$ cat config.mk
export PLATFORM = ihp-sg13g2
export DESIGN_NAME = uart_rx_stop_check
export DESIGN_NICKNAME = d
export VERILOG_FILES = /design/src/rtl/uart_pkg.sv /design/src/rtl/uart_mid_bit_voter.sv /design/src/rtl/uart_rx_stop_check.sv
export SDC_FILE = /design/constraint.sdc
export NUM_CORES = 1
export LEC_CHECK = 0
export ABC_AREA = 1
export BUFFER_PORTS_ARGS = -buffer_cell sg13g2_buf_2
export CORE_AREA = 18 18 81 84
export DETAILED_ROUTE_END_ITERATION = 6
export DIE_AREA = 0 0 99 102
export PLACE_DENSITY = 0.68
export SLEW_MARGIN = 20
export SYNTH_ARGS = -nofsm -noshare
export SYNTH_HDL_FRONTEND = slang
export SYNTH_SLANG_ARGS = --single-unit
export TNS_END_PERCENT = 20
$ cat constraint.sdc
create_clock -name Clk -period 1.95 [get_ports Clk]
set_input_delay 0.195 -clock Clk [delete_from_list [all_inputs] [get_ports Clk]]
set_output_delay 0.195 -clock Clk [all_outputs]
set_load 0.01 [all_outputs]
$ cat src/rtl/uart_pkg.sv
`default_nettype none
// ============================================================================
// Module  : uart_pkg
// Purpose : Shared definitions for the UART receiver: checker state encoding,
//           legal configuration ranges and the mid-bit sample position helper.
// Ports   : none (package)
// Revision: 1.0 - initial release
// ============================================================================
package uart_pkg;

  typedef enum logic [1:0] {
    ST_IDLE   = 2'd0,
    ST_SAMPLE = 2'd1,
    ST_RESULT = 2'd2
  } uart_state_e;

  localparam int c_OVERSAMPLE_MIN = 4;
  localparam int c_STOP_BITS_MIN  = 1;
  localparam int c_STOP_BITS_MAX  = 2;

  // Tick index of sample 'offs' (0..2) of bit 'bit_idx'. The three samples
  // straddle the bit centre: centre-1, centre, centre+1.
  function automatic int mid_sample_k(input int bit_idx, input int os, input int offs);
    return bit_idx * os + os / 2 - 1 + offs;
  endfunction

endpackage
`default_nettype wire

$ cat src/rtl/uart_mid_bit_voter.sv
`default_nettype none
// ============================================================================
// Module  : uart_mid_bit_voter
// Purpose : Accumulates three mid-bit samples per bit and presents a 2-of-3
//           majority vote for each bit.
// Ports   : Clk, reset      - clock, asynchronous active-high reset
//           clear_in        - zero all accumulators (start of a new check)
//           tick_in         - sample tick, already qualified by the caller
//           k_in            - tick index within the checked window
//           rx_in           - synchronised serial line
//           vote_out        - per-bit majority vote (1 = at least two ones)
// Revision: 1.0 - initial release
// ============================================================================
module uart_mid_bit_voter
  import uart_pkg::*;
#(
  parameter int OVERSAMPLE = 16,
  parameter int NUM_BITS   = 2,
  parameter int K_W        = 5
) (
  input  logic                Clk,
  input  logic                reset,
  input  logic                clear_in,
  input  logic                tick_in,
  input  logic [K_W-1:0]      k_in,
  input  logic                rx_in,
  output logic [NUM_BITS-1:0] vote_out
);

  for (genvar b = 0; b < NUM_BITS; b++) begin : g_bit
    localparam int c_K_FIRST = mid_sample_k(b, OVERSAMPLE, 0);
    localparam logic [K_W-1:0] c_K_LO = K_W'(c_K_FIRST);
    localparam logic [K_W-1:0] c_K_HI = K_W'(c_K_FIRST + 2);

    logic       w_hit;
    logic [1:0] r_ones;

    assign w_hit = tick_in && (k_in >= c_K_LO) && (k_in <= c_K_HI);

    // Counting ones is enough: with three samples, bit 1 of the count is
    // exactly the "two or more" majority.
    always_ff @(posedge Clk or posedge reset) begin
      if (reset) begin
        r_ones <= 2'd0;
      end else if (clear_in) begin
        r_ones <= 2'd0;
      end else if (w_hit && rx_in) begin
        r_ones <= r_ones + 2'd1;
      end
    end

    assign vote_out[b] = r_ones[1];
  end

endmodule
`default_nettype wire

$ cat src/rtl/uart_rx_stop_check.sv
`default_nettype none
// ============================================================================
// Module  : uart_rx_stop_check
// Purpose : Stop-bit checker. Votes each of STOP_BITS stop bits at mid-bit,
//           reports ok / framing error / break per frame and keeps a sticky
//           framing-error flag plus a saturating error counter.
// Ports   : Clk, reset              - clock, asynchronous active-high reset
//           sample_tick_in          - oversample tick
//           rx_in                   - synchronised serial line
//           check_start_in          - start of first stop-bit period
//           data_zero_in            - all data bits were 0 (start cycle only)
//           err_clear_in            - clear sticky flag and counter
//           busy_out                - check in progress
//           done_out                - verdict valid this cycle
//           frame_ok_out            - all stop bits voted 1
//           framing_err_out         - some stop bit voted 0
//           break_out               - data all 0 and all stop bits voted 0
//           framing_err_sticky_out  - sticky framing-error flag
//           err_count_out           - saturating framing-error count
// Revision: 1.0 - initial release
// ============================================================================
module uart_rx_stop_check
  import uart_pkg::*;
#(
  parameter int OVERSAMPLE = 16,
  parameter int STOP_BITS  = 1,
  parameter int ERR_CNT_W  = 8
) (
  input  logic                 Clk,
  input  logic                 reset,
  input  logic                 sample_tick_in,
  input  logic                 rx_in,
  input  logic                 check_start_in,
  input  logic                 data_zero_in,
  input  logic                 err_clear_in,
  output logic                 busy_out,
  output logic                 done_out,
  output logic                 frame_ok_out,
  output logic                 framing_err_out,
  output logic                 break_out,
  output logic                 framing_err_sticky_out,
  output logic [ERR_CNT_W-1:0] err_count_out
);

  localparam int c_K_W = $clog2(STOP_BITS * OVERSAMPLE);
  // The check ends on the last sample of the last stop bit, i.e. at its
  // middle, so the receiver can start hunting for the next start edge.
  localparam logic [c_K_W-1:0]     c_K_LAST  = c_K_W'(mid_sample_k(STOP_BITS - 1, OVERSAMPLE, 2));
  localparam logic [ERR_CNT_W-1:0] c_CNT_MAX = '1;
  localparam logic [ERR_CNT_W-1:0] c_CNT_ONE = ERR_CNT_W'(1);

  if ((OVERSAMPLE < c_OVERSAMPLE_MIN) || ((OVERSAMPLE % 2) != 0) ||
      (STOP_BITS < c_STOP_BITS_MIN) || (STOP_BITS > c_STOP_BITS_MAX)) begin : g_bad_cfg
    $error("uart_rx_stop_check: illegal OVERSAMPLE/STOP_BITS configuration");
  end

  uart_state_e          r_state, w_state_nxt;
  logic [c_K_W-1:0]     r_k, w_k_nxt;
  logic                 r_data_zero, w_data_zero_nxt;
  logic                 w_clear_votes;
  logic                 w_tick_sample;
  logic [STOP_BITS-1:0] w_vote;
  logic                 r_sticky;
  logic [ERR_CNT_W-1:0] r_err_count;

  uart_mid_bit_voter #(
    .OVERSAMPLE (OVERSAMPLE),
    .NUM_BITS   (STOP_BITS),
    .K_W        (c_K_W)
  ) u_voter (
    .Clk      (Clk),
    .reset    (reset),
    .clear_in (w_clear_votes),
    .tick_in  (w_tick_sample),
    .k_in     (r_k),
    .rx_in    (rx_in),
    .vote_out (w_vote)
  );

  always_ff @(posedge Clk or posedge reset) begin
    if (reset) begin
      r_state     <= ST_IDLE;
      r_k         <= '0;
      r_data_zero <= 1'b0;
    end else begin
      r_state     <= w_state_nxt;
      r_k         <= w_k_nxt;
      r_data_zero <= w_data_zero_nxt;
    end
  end

  always_comb begin
    w_state_nxt     = r_state;
    w_k_nxt         = r_k;
    w_data_zero_nxt = r_data_zero;
    w_clear_votes   = 1'b0;
    w_tick_sample   = 1'b0;
    busy_out        = (r_state != ST_IDLE);
    done_out        = 1'b0;
    frame_ok_out    = 1'b0;
    framing_err_out = 1'b0;
    break_out       = 1'b0;

    case (r_state)
      ST_IDLE: begin
        // A tick coinciding with the start is deliberately not counted.
        if (check_start_in) begin
          w_state_nxt     = ST_SAMPLE;
          w_k_nxt         = '0;
          w_data_zero_nxt = data_zero_in;
          w_clear_votes   = 1'b1;
        end
      end
      ST_SAMPLE: begin
        if (sample_tick_in) begin
          w_tick_sample = 1'b1;
          if (r_k == c_K_LAST) begin
            w_state_nxt = ST_RESULT;
          end else begin
            w_k_nxt = r_k + 1'b1;
          end
        end
      end
      ST_RESULT: begin
        w_state_nxt     = ST_IDLE;
        done_out        = 1'b1;
        frame_ok_out    = &w_vote;
        framing_err_out = ~(&w_vote);
        break_out       = r_data_zero & ~(|w_vote);
      end
      default: begin
        w_state_nxt = ST_IDLE;
      end
    endcase
  end

  // Status registers follow the RESULT verdict by one cycle. A new error
  // wins over a simultaneous clear, so a clear never hides that error.
  always_ff @(posedge Clk or posedge reset) begin
    if (reset) begin
      r_sticky    <= 1'b0;
      r_err_count <= '0;
    end else begin
      if (framing_err_out) begin
        r_sticky <= 1'b1;
      end else if (err_clear_in) begin
        r_sticky <= 1'b0;
      end

      if (err_clear_in) begin
        r_err_count <= framing_err_out ? c_CNT_ONE : '0;
      end else if (framing_err_out && (r_err_count != c_CNT_MAX)) begin
        r_err_count <= r_err_count + c_CNT_ONE;
      end
    end
  end

  assign framing_err_sticky_out = r_sticky;
  assign err_count_out          = r_err_count;

endmodule
`default_nettype wire

# After elaboration in Yosys (flattened, before gate mapping)
# Cells that the tools add are included.
dict set report totals {
  ff_bits 18
  latchBits 0
  ramBits 0
  rom_bits 0
  input_bits 7
  out_inout_bits 14
  elab_cells 57
  mem_count 0
}
dict set report classes {
  addsub 3
  mul 0
  div 0
  magnitude_cmp 2
  eq_ne 8
  shift 0
  n_mux 23
  bitwise 2
  n_reduce_logical 13
}
# cell count
set ops {}
lappend ops {{8-bit two-way mux} 2}
lappend ops {{4-bit two-way mux} 3}
lappend ops {{1-bit two-way mux} 11}
lappend ops {{2-bit two-way mux} 5}
lappend ops {{2-bit nonzero test} 5}
lappend ops {{8-bit by 1-bit adder with 8-bit output (second input constant)} 1}
lappend ops {{2-bit inequality test (second input constant)} 4}
lappend ops {{8-bit inequality test (second input constant)} 1}
lappend ops {{4-bit one-hot mux with 2 select lines} 1}
lappend ops {{4-bit by 1-bit adder with 4-bit output (second input constant)} 1}
lappend ops {{4-bit equality test (second input constant)} 1}
lappend ops {{4-bit by 3-bit >= comparator with 1-bit output (second input constant)} 1}
lappend ops {{4-bit <= comparator (second input constant)} 1}
lappend ops {{1-bit logical AND} 4}
lappend ops {{2-bit one-hot mux with 2 select lines} 1}
lappend ops {{4-bit AND reduction} 1}
lappend ops {{3-bit AND reduction} 1}
lappend ops {{2-bit by 1-bit adder with 2-bit output (second input constant)} 1}
lappend ops {{2-bit by 1-bit equality test with 1-bit output (second input constant)} 1}
lappend ops {{2-bit equality test (second input constant)} 1}
lappend ops {{2-bit logical NOT} 1}
lappend ops {{2-bit AND reduction} 1}
lappend ops {{1-bit AND} 1}
lappend ops {{1-bit inverter} 1}

# Logic depth before layout (Yosys ltp)
# Gate-level depths: netlist (run 1).
dict set report depth {
  ltp_word 7
  ltp_mapped 8
  depth_no_buf 8
}

# Hierarchy
# A second synthesis (run 1) with hierarchy kept.
dict set report hier_totals {
  cells_unflattened 131
  area_unflattened_um2 1827.1
}
# module n_inst cells_each area_each_um2 seq_area_each_um2
set modules_own_cells {}
lappend modules_own_cells {uart_rx_stop_check 1 109 1529.5 783.8}
lappend modules_own_cells {uart_mid_bit_voter 1 22 297.6 98.0}

# Worst setup path after synthesis (run 1)
# OpenSTA, ideal clock, no wires.
dict set report synth_timing {
  path_type {reg-to-reg}
  startpoint {register r_err_count[0], in the netlist err_count_out[0]}
  endpoint {register r_err_count[0], in the netlist err_count_out[0]}
  setup_time_ps 119
  arrival_ps 895
  required_ps 1831
  slack_ps 936
  stages_incl_launch_ff 8
  n_path_buf 0
  synth_period_minus_slack_ps 1014
  path_cell_list {dfrbpq_1 nand3_1 nor3_2 nand4_1 nand2_2 nand2_2 nand2_1 nand2_1}
}
dict set report synth_via {
  elab_chain_len 3
  elab_cells_between_ends 6
  cone_classes {1 x add/sub; 1 x eq/ne; 2 x mux; 2 x reduce/logical}
}
# element line
set synth_rtl {}
lappend synth_rtl {{from (decl)} uart_rx_stop_check.sv:64} ;# logic [ERR_CNT_W-1:0] r_err_count;
lappend synth_rtl {{from (signal assigned)} uart_rx_stop_check.sv:151} ;# r_err_count <= framing_err_out ? c_CNT_ONE : '0;
lappend synth_rtl {{from (signal assigned)} uart_rx_stop_check.sv:153} ;# r_err_count <= r_err_count + c_CNT_ONE;
lappend synth_rtl {{8-bit by 1-bit adder with 8-bit output / 8-bit inequality test (equally long branches)} {uart_rx_stop_check.sv:153, uart_rx_stop_check.sv:152}}
lappend synth_rtl {{8-bit two-way mux / 1-bit logical AND (equally long branches)} uart_rx_stop_check.sv:152} ;# end else if (framing_err_out && (r_err_count != c_CNT_MAX)) begin
lappend synth_rtl {{8-bit two-way mux / 2-bit nonzero test (equally long branches)} n/a}
# Several ways; a longest one is shown, not always the timed one. The select of a mux whose other input is x is not followed.
# A chain may end at the register's enable or synchronous reset.

# Worst setup path after layout (run 1)
dict set report layout_timing {
  startpoint {register r_err_count[1], in the netlist err_count_out[1]}
  endpoint {register r_err_count[2], in the netlist err_count_out[2]}
}
# Same word-level chain as after synthesis.

==> impl_metrics.toml, run 1 <==
[sta]
max_freq_ghz = 0.8578
finClkSkew_ns = 0.006254
hold_viol_final = 0
setup_violations = 0
tightest_slew_ns = 0.2311
hold_slack_ns = 0.1959
max_slew_margin_pct = 90.78
min_period_ns = 1.166
setup_ws_ns = 0.7843
drv_fanout = 0
drv_slew = 0
tns_ns = 0
finalCritPeriodShare_pct = 59.78
rsz0062_at_grt = "no"

[yosys]
syn_nets = 127
synth_area_mm2 = 0.001720
syn-instance-count = 120
syn_area_per_cell_um2 = 14.33
netlist-cell-type-count = 20
ys_ff_latch = 18
yosysWarnings = 1
ys_seq_area_share_pct = 51.27

[setup_path]
crit_fanout = 8
critPathLaunch = "err_count_out[1]$_DFFE_PP0P_"
path_class = "flip-flop to flip-flop"
r2r-start = "err_count_out[1]$_DFFE_PP0P_"
required_ns = 2.03
crit_path_start_kind = "flip-flop"
cp.arrival_ns = 1.24
critPathCaptureType = "flip-flop"

[drt]
wl_um = 2963
route.vias.total = 822
drt-vias-per-instance = 5.480
highest_layer = "Metal4"
drt_iter0_markers = 40
wl_metal4_um = 26
dr_wl_metal3_um = 1271
first_pass_iters = 4
drc = 0
drtAntennaViolNets = 0
wl_per_cell_um = 19.75
drt-metal2-wl_um = 1665

[clock_network]
cts_root_buf = "buf_2"
path_clk_slew_ns = 0.06
hold_buffers = 0
cts_tree = "built"
clk_latency_ns = 0.19
h-tree-depth = 2
clk_path_buf_depth = 2
cts_resized = 0
post-cts-setup-buffers = 0
clkSinkCount = 18
cts_buffers = 5

[global_route]
grt_pass1_wl_um = 4946
grt_pass1_vias = 827
grt.overflow.total = 0
grt_max_degree = 9
antenna_found_initial = 0
grtUsageTotal_pct = 4.568

[final_layout]
num_antenna_cells = 0
synthToLayoutAreaGrowth_pct = 15.08
drive_gt1_share_pct = 19.33
fin_nets = 157

[pwr]
power.total_mw = 0.9612
p_clk_share_pct = 14.4
sequentialPowerShare_pct = 66.8
combPwrFrac_pct = 18.9
power_density_mw_per_mm2 = 485.6
p_int_mw = 0.7337
p_sw_share_pct = 23.65
p_sw_mw = 0.2273
ir_worst_vdd_mv = 6.057
leakagePower_nw = 130.0

[placed_design]
place_congestion = 0.4909
hpwl_um = 2380
post-place-ws_ns = 0.7912
port_buffers = 20

[floorplan]
ios = 21
placementRows = 17
start_util_pct = 42.90
dieArea_mm2 = 0.01010
die_h_um = 102
dieWidth_um = 99
core_area_mm2 = 0.004010
tap_cells = 0

[min_path]
min_from = "data_zero_in"
hold_path_class = "primary input to flip-flop"

[outcome]
status = "finished, final reports clean"

[flow_run]
cap_violations = 0
registers in the layout (all words and copies together), names as in the netlist:
signal,cells
err_count_out,8
framing_err_sticky_out,1
r_data_zero,1
r_k,4
r_state,2
u_voter.g_bit.r_ones,2
power groups by stage:
stage,combinational [mW],sequential [mW],clock [mW]
final,0.181,0.642,0.138
after detailed placement,0.182,0.649,0
after CTS,0.183,0.640,0.143
after global routing,0.209,0.646,0.162
after global placement,0.177,0.649,0
after floorplan,0.132,0.642,0
logic make-up (layout without fill, tap and decap cells):
group / count (synthesis) / in the layout / share of synthesized area, %
simple gates: 66 / 66 / 32.17
buf+inv: 19 / 49 / 6.224
mux: 1 / 1 / 1.055
xor+xnor: 1 / 1 / 0.8439
flops: 18 / 18 / 51.27
compound gates: 15 / 15 / 8.437
routing by layer:
metal   track usage, %  up-vias
Metal5               0        -
Metal2           11.66      353
Metal3           7.061        9
Metal4               0        0
Metal1               -      460
through the flow:
stage          std cells  area [um^2]  util (%)
2_1_floorplan        120         1720         -
3_3_place_gp         143         1923     47.96
3_5_place_dp         143         1923     47.96
4_1_cts              150         1980     49.37
5_1_grt              150         1980     49.37
6_report             150         1980     49.37
layout make-up:
class / count / area (um^2)
repair buffers: 24 / 210.5
fillers: 261 / 2030
flip-flops and latches: 18 / 881.8
multi-input cells: 83 / 731.2
clock buffers: 5 / 45.36
inverters: 18 / 99.79
clock inverters: 2 / 10.89
layout by cell type (no fill, tap or decap), drive strengths merged:
| cell | synthesis | routed |
|---|---|---|
| o21ai | 4 | 4 |
| a21o | 2 | 2 |
| nor2b | 2 | 2 |
| nor3 | 8 | 8 |
| nand3 | 9 | 9 |
| buf | 1 | 29 |
| xnor2 | 1 | 1 |
| and3 | 3 | 3 |
| nand4 | 1 | 1 |
| nand3b | 1 | 1 |
| dfrbpq | 18 | 18 |
| a22oi | 1 | 1 |
| mux2 | 1 | 1 |
| nand2 | 25 | 25 |
| nor2 | 17 | 17 |
| inv | 18 | 20 |
| a21oi | 8 | 8 |
worst max-delay path, stage by stage, from the launching register on:
cell      delay [ns]
dfrbpq_1        0.25
nand3_1         0.16
nor3_2          0.15
nand4_1         0.14
nand2_2         0.11
nand2_2         0.12
nand2_1         0.06
nand2_1         0.05
Yosys cell counts (all sizes together):
master	instances	area (um^2)
nand2	25	188.7
dfrbpq	18	881.8
inv	18	99.79
nor2	17	123.4
nand3	9	81.65
a21oi	8	72.58
nor3	8	79.83
o21ai	4	36.29
and3	3	38.10
a21o	2	25.40
nor2b	2	18.14
a22oi	1	10.85
buf	1	7.258
mux2	1	18.14
nand3b	1	12.70
nand4	1	10.89
xnor2	1	14.52
final timing paths:
path | end | slack (ns) | cells past startpoint
min in group asynchronous | r_state[1]$_DFFE_PP0P_ | 0.24 | 2
hold reg to reg | u_voter.g_bit[0].r_ones[0]$_DFFE_PP0P_ | 0.30 | 2
setup reg to reg | err_count_out[2]$_DFFE_PP0P_ | 0.78 | 7
setup / recovery | err_count_out[2]$_DFFE_PP0P_ | 0.78 | 7
max in group asynchronous | err_count_out[5]$_DFFE_PP0P_ | 1.40 | 3
hold / removal | r_data_zero$_DFFE_PP0P_ | 0.20 | 2
(Power assumes the default switching activity.)
==> run 2: changes to the inputs <==
- clock period: 1.95 -> 1.1 ns (I/O delays scaled with it)
==> impl_metrics.toml, run 2 (synthesis gave the netlist of run 1 again) <==
[sta]
hold_viol_final = 0
finalCritPeriodShare_pct = 92.50
hold_slack_ns = 0.1036
drv_fanout = 0
drv_slew = 0
finClkSkew_ns = 0.008101
max_freq_ghz = 0.9828
min_period_ns = 1.018
setup_ws_ns = 0.08250
max_slew_margin_pct = 90.38
rsz0062_at_grt = "yes"
setup_violations = 0
tightest_slew_ns = 0.2412

[floorplan]
ios = 21
dieWidth_um = 99
dieArea_mm2 = 0.01010
tap_cells = 0
core_area_mm2 = 0.004010
die_h_um = 102
placementRows = 17
start_util_pct = 42.90

[drt]
first_pass_iters = 4
wl_per_cell_um = 20.53
drtAntennaViolNets = 0
drc = 0
drt_iter0_markers = 69
drt-vias-per-instance = 5.599
route.vias.total = 879
wl_um = 3223

[global_route]
grtUsageTotal_pct = 4.996
grt_pass1_wl_um = 5450
grt_max_degree = 9
grt.overflow.total = 0
grt_pass1_vias = 902
antenna_found_initial = 0

[clock_network]
cts_buffers = 5
clkSinkCount = 18
path_clk_slew_ns = 0.06
h-tree-depth = 2
clk_path_buf_depth = 2
cts_tree = "built"
cts_root_buf = "buf_2"
clk_latency_ns = 0.19

[min_path]
hold-path-cell-count = 2
min_from = "data_zero_in"
min_to = "r_data_zero$_DFFE_PP0P_"
hold_path_class = "primary input to flip-flop"

[setup_path]
cp_top_family = "simple AND/OR/NAND/NOR gates"
cp.arrival_ns = 1.09
reg2reg_depth = 7
critPathCaptureType = "flip-flop"
reg2reg_to = "r_k[2]$_DFFE_PP0P_"
required_ns = 1.17
critPathMaxStageDelay_ns = 0.23
critPathLaunch = "r_state[0]$_DFFE_PP0P_"
crit_fanout = 8
crit_path_start_kind = "flip-flop"
cpMaxStageDelayCell = "dfrbpq_2"
worstPathCellList = "inv_1, nor2_1, a22oi_1, nand3_1, nor2_2, nand2_1, a21oi_1"
crit_buf_inv = 1
regToRegSetupSlack_ns = 0.08
r2r-start = "r_state[0]$_DFFE_PP0P_"
path_class = "flip-flop to flip-flop"

[final_layout]
synthToLayoutAreaGrowth_pct = 19.62
stdcell_area_mm2 = 0.002058
num_antenna_cells = 0
final_common_cell = "buf_2"
final_cell_mix = "buf_2 (25), nand2_1 (22), inv_1 (18), dfrbpq_1 (17), nor2_1 (16)"
largest_reg_flops = 8
drive_gt1_share_pct = 21.66
fin_nets = 164

[pwr]
power_density_mw_per_mm2 = 839.5
sequentialPowerShare_pct = 65.7
p_sw_share_pct = 23.78
p_sw_mw = 0.4108
ir_worst_vdd_mv = 8.264
combPwrFrac_pct = 20.4
p_clk_share_pct = 13.9
leakagePower_nw = 125.2
p_int_mw = 1.316

[placed_design]
place_congestion = 0.4916
hpwl_um = 2534
port_buffers = 20
dpl_cell_area_mm2 = 0.001983
post-place-ws_ns = 0.04322

[outcome]
status = "finished, final reports clean"

[flow_run]
cap_violations = 0
run 2: changes by cell type in the layout (fill, tap and decap cells not counted):
cell	change
buf_1	+6
buf_8	+1
dfrbpq_1	-1
dfrbpq_2	+1
inv_1	-1
inv_2	+1
nand2_1	-1
nand2_2	+1
nor2_1	-1
nor2_2	+1
run 2: power groups by stage:
| stage | clock network [mW] | logic [mW] | registers [mW] |
|---|---|---|---|
| after floorplan | 0 | 0.234 | 1.14 |
| after global placement | 0 | 0.327 | 1.14 |
| after global routing | 0.278 | 0.410 | 1.15 |
| final | 0.240 | 0.353 | 1.13 |
| after CTS | 0.251 | 0.340 | 1.13 |
| after detailed placement | 0 | 0.340 | 1.14 |
run 2: routing by layer:
| metal | vias up | GRT usage (%) | routed length (um) |
|---|---|---|---|
| Metal5 | - | 0 | 0 |
| Metal4 | 0 | 0 | 107 |
| Metal3 | 21 | 7.544 | 1319 |
| Metal2 | 386 | 12.98 | 1796 |
| Metal1 | 472 | - | - |
run 2: area by class of cell:
cell class / instances / area (um^2)
clock buffer: 5 / 45.36
clock inverter: 2 / 10.89
fill: 260 / 1952
inverter: 18 / 101.6
multi-input combinational: 83 / 738.5
sequential: 18 / 883.6
timing repair buffer: 31 / 277.6
run 2: what timing repair did:
action | CTS | global route
endpoints found under the setup margin | 0 | 5
gates resized for setup | 0 | 4
endpoints found under the hold margin | 0 | 0
hold buffers | 0 | 0
setup buffers | 0 | 1
run 2: worst max-delay path by stage:
stage / to / slack, ns / depth (start not counted)
after floorplan: err_count_out[0]$_DFFE_PP0P_ / 0.09 / 7
after global placement: r_k[2]$_DFFE_PP0P_ / 0.08 / 7
after detailed placement: r_k[2]$_DFFE_PP0P_ / 0.04 / 7
after CTS: r_k[2]$_DFFE_PP0P_ / 0.02 / 7
after global routing: r_k[2]$_DFFE_PP0P_ / -0.05 / 7
final: r_k[2]$_DFFE_PP0P_ / 0.08 / 7
run 2: metrics by stage:
stage | power (mW) | TNS [ns] | utilization [%] | instances
after floorplan | 1.373 | 0 | - | 120
after global placement | 1.468 | 0 | 49.46 | 149
after detailed placement | 1.484 | 0 | 49.46 | 149
after CTS | 1.721 | 0 | 50.86 | 156
after global routing | 1.833 | -0.09517 | 51.31 | 157
final | 1.727 | 0 | 51.31 | 157
==> run 3: changes to the inputs <==
- BUFFER_PORTS_ARGS: -buffer_cell sg13g2_buf_2 -> default
- DONT_BUFFER_PORTS: default -> 1
- PLACE_DENSITY: 0.68 -> 0.62
==> impl_metrics.toml, run 3 (synthesis gave the netlist of run 1 again) <==
[outcome]
status = "finished, final reports clean"

[sta]
drv_slew = 0
tns_ns = 0
max_slew_margin_pct = 91.82
setup_violations = 0
hold_viol_final = 0
tightest_slew_ns = 0.2050
finClkSkew_ns = 0.004805
min_period_ns = 1.072
max_freq_ghz = 0.9326
finalCritPeriodShare_pct = 97.48
drv_fanout = 0

[final_layout]
synthToLayoutAreaGrowth_pct = 12.66
drive_gt1_share_pct = 11.03
largest_reg_flops = 8
stdcell_area_mm2 = 0.001938
final_common_cell = "nand2_1"
final_cells = 145
num_antenna_cells = 0
fin_util_pct = 48.33
final_cell_mix = "nand2_1 (22), inv_1 (18), dfrbpq_1 (17), nor2_1 (16), buf_1 (16)"
fin_nets = 152

[pwr]
leakagePower_nw = 134.6
ir_worst_vdd_mv = 7.459
power_density_mw_per_mm2 = 874.2

[global_route]
antenna_found_initial = 0
grt_pass1_vias = 848
grt_pass1_wl_um = 5126
grt_max_degree = 10
grtUsageTotal_pct = 4.714
grt.overflow.total = 0

[setup_path]
crit_path_start_kind = "flip-flop"
path_class = "flip-flop to flip-flop"
critPathCaptureType = "flip-flop"
crit_buf_inv = 1
cp.arrival_ns = 1.14
required_ns = 1.17
cpMaxStageDelayCell = "dfrbpq_1"
path_common_cell = "nand3_1"
worstPathCellList = "nand3_1, nor3_2, nand4_1, nand2_2, buf_2, nand3_1, nand2_1"
cp_top_family = "simple AND/OR/NAND/NOR gates"
crit_fanout = 5
critPathMaxStageDelay_ns = 0.20

[clock_network]
cts_root_buf = "buf_2"
clkSinkCount = 18
h-tree-depth = 2
clk_latency_ns = 0.19
cts_tree = "built"
path_clk_slew_ns = 0.06
cts_buffers = 5
clk_path_buf_depth = 2

[floorplan]
tap_cells = 0
placementRows = 17
start_util_pct = 42.90
dieArea_mm2 = 0.01010
dieWidth_um = 99
ios = 21
core_area_mm2 = 0.004010
die_h_um = 102

[drt]
route.vias.total = 849
wl_per_cell_um = 21.52
drt-metal2-wl_um = 1780
drtAntennaViolNets = 0
drt_iter0_markers = 53
dr_wl_metal3_um = 1256
drc = 0
drt-vias-per-instance = 5.855
wl_um = 3121
first_pass_iters = 4
wl_metal4_um = 84

[flow_run]
cap_violations = 0

[placed_design]
dpl_cell_area_mm2 = 0.001807
place_congestion = 0.4797
hpwl_um = 2314
port_buffers = 0
dp.cells = 132

[min_path]
hold_path_class = "primary input to flip-flop"
run 3: final timing paths:
kind	from	to	slack, ns	depth (start not counted)
setup reg to reg	err_count_out[0]$_DFFE_PP0P_	err_count_out[5]$_DFFE_PP0P_	0.03	7
hold reg to reg	u_voter.g_bit[0].r_ones[0]$_DFFE_PP0P_	u_voter.g_bit[0].r_ones[0]$_DFFE_PP0P_	0.30	2
max in group asynchronous	reset	err_count_out[7]$_DFFE_PP0P_	0.66	2
hold / removal	data_zero_in	r_data_zero$_DFFE_PP0P_	0.05	1
setup / recovery	err_count_out[0]$_DFFE_PP0P_	err_count_out[5]$_DFFE_PP0P_	0.03	7
min in group asynchronous	reset	err_count_out[0]$_DFFE_PP0P_	0.18	1
run 3: layout make-up:
type,instances,area [um^2]
clock buffer,5,45.36
clock inverter,2,10.89
fill,248,2072
inverter,18,101.6
multi-input combinational,83,745.7
sequential,18,883.6
timing repair buffer,19,150.6
run 3: power by group:
part	switching [mW]	total, mW	internal [mW]
clock network	0.145	0.241	0.0958
logic	0.194	0.318	0.124
registers	0.0583	1.13	1.08
run 3: per-stage QoR:
stage               total power, mW  hold WS (ns)  worst slack (ns)
global route                  1.794       0.02838          -0.06778
finish                        1.694       0.05092           0.02773
floorplan                     1.373        0.2392           0.08591
global placement              1.449        0.1719            0.1199
CTS                           1.696       0.04212           0.04291
detailed placement            1.456        0.1717           0.06769
run 3: what timing repair did:
| item | 4_1_cts | 5_1_grt |
|---|---|---|
| setup buffers | 0 | 5 |
| gates resized for setup | 0 | 7 |
| hold buffers | 1 | 0 |
| endpoints found under the setup margin | 0 | 5 |
| endpoints found under the hold margin | 1 | 0 |
run 3: worst reg2reg max path: cells and delay by family, from the launching register on:
kind	cells	stage delay, ns
buffers and inverters	1	0.11
flip-flops	1	0.20
AND/OR/NAND/NOR	6	0.64
run 3: per-layer routing:
metal | vias up | part of all wire (%) | GRT usage, %
Metal2 | 382 | 57 | 12.18
Metal5 | - | 0 | 0
Metal3 | 15 | 40 | 7.172
Metal4 | 0 | 2.7 | 0
Metal1 | 452 | - | -
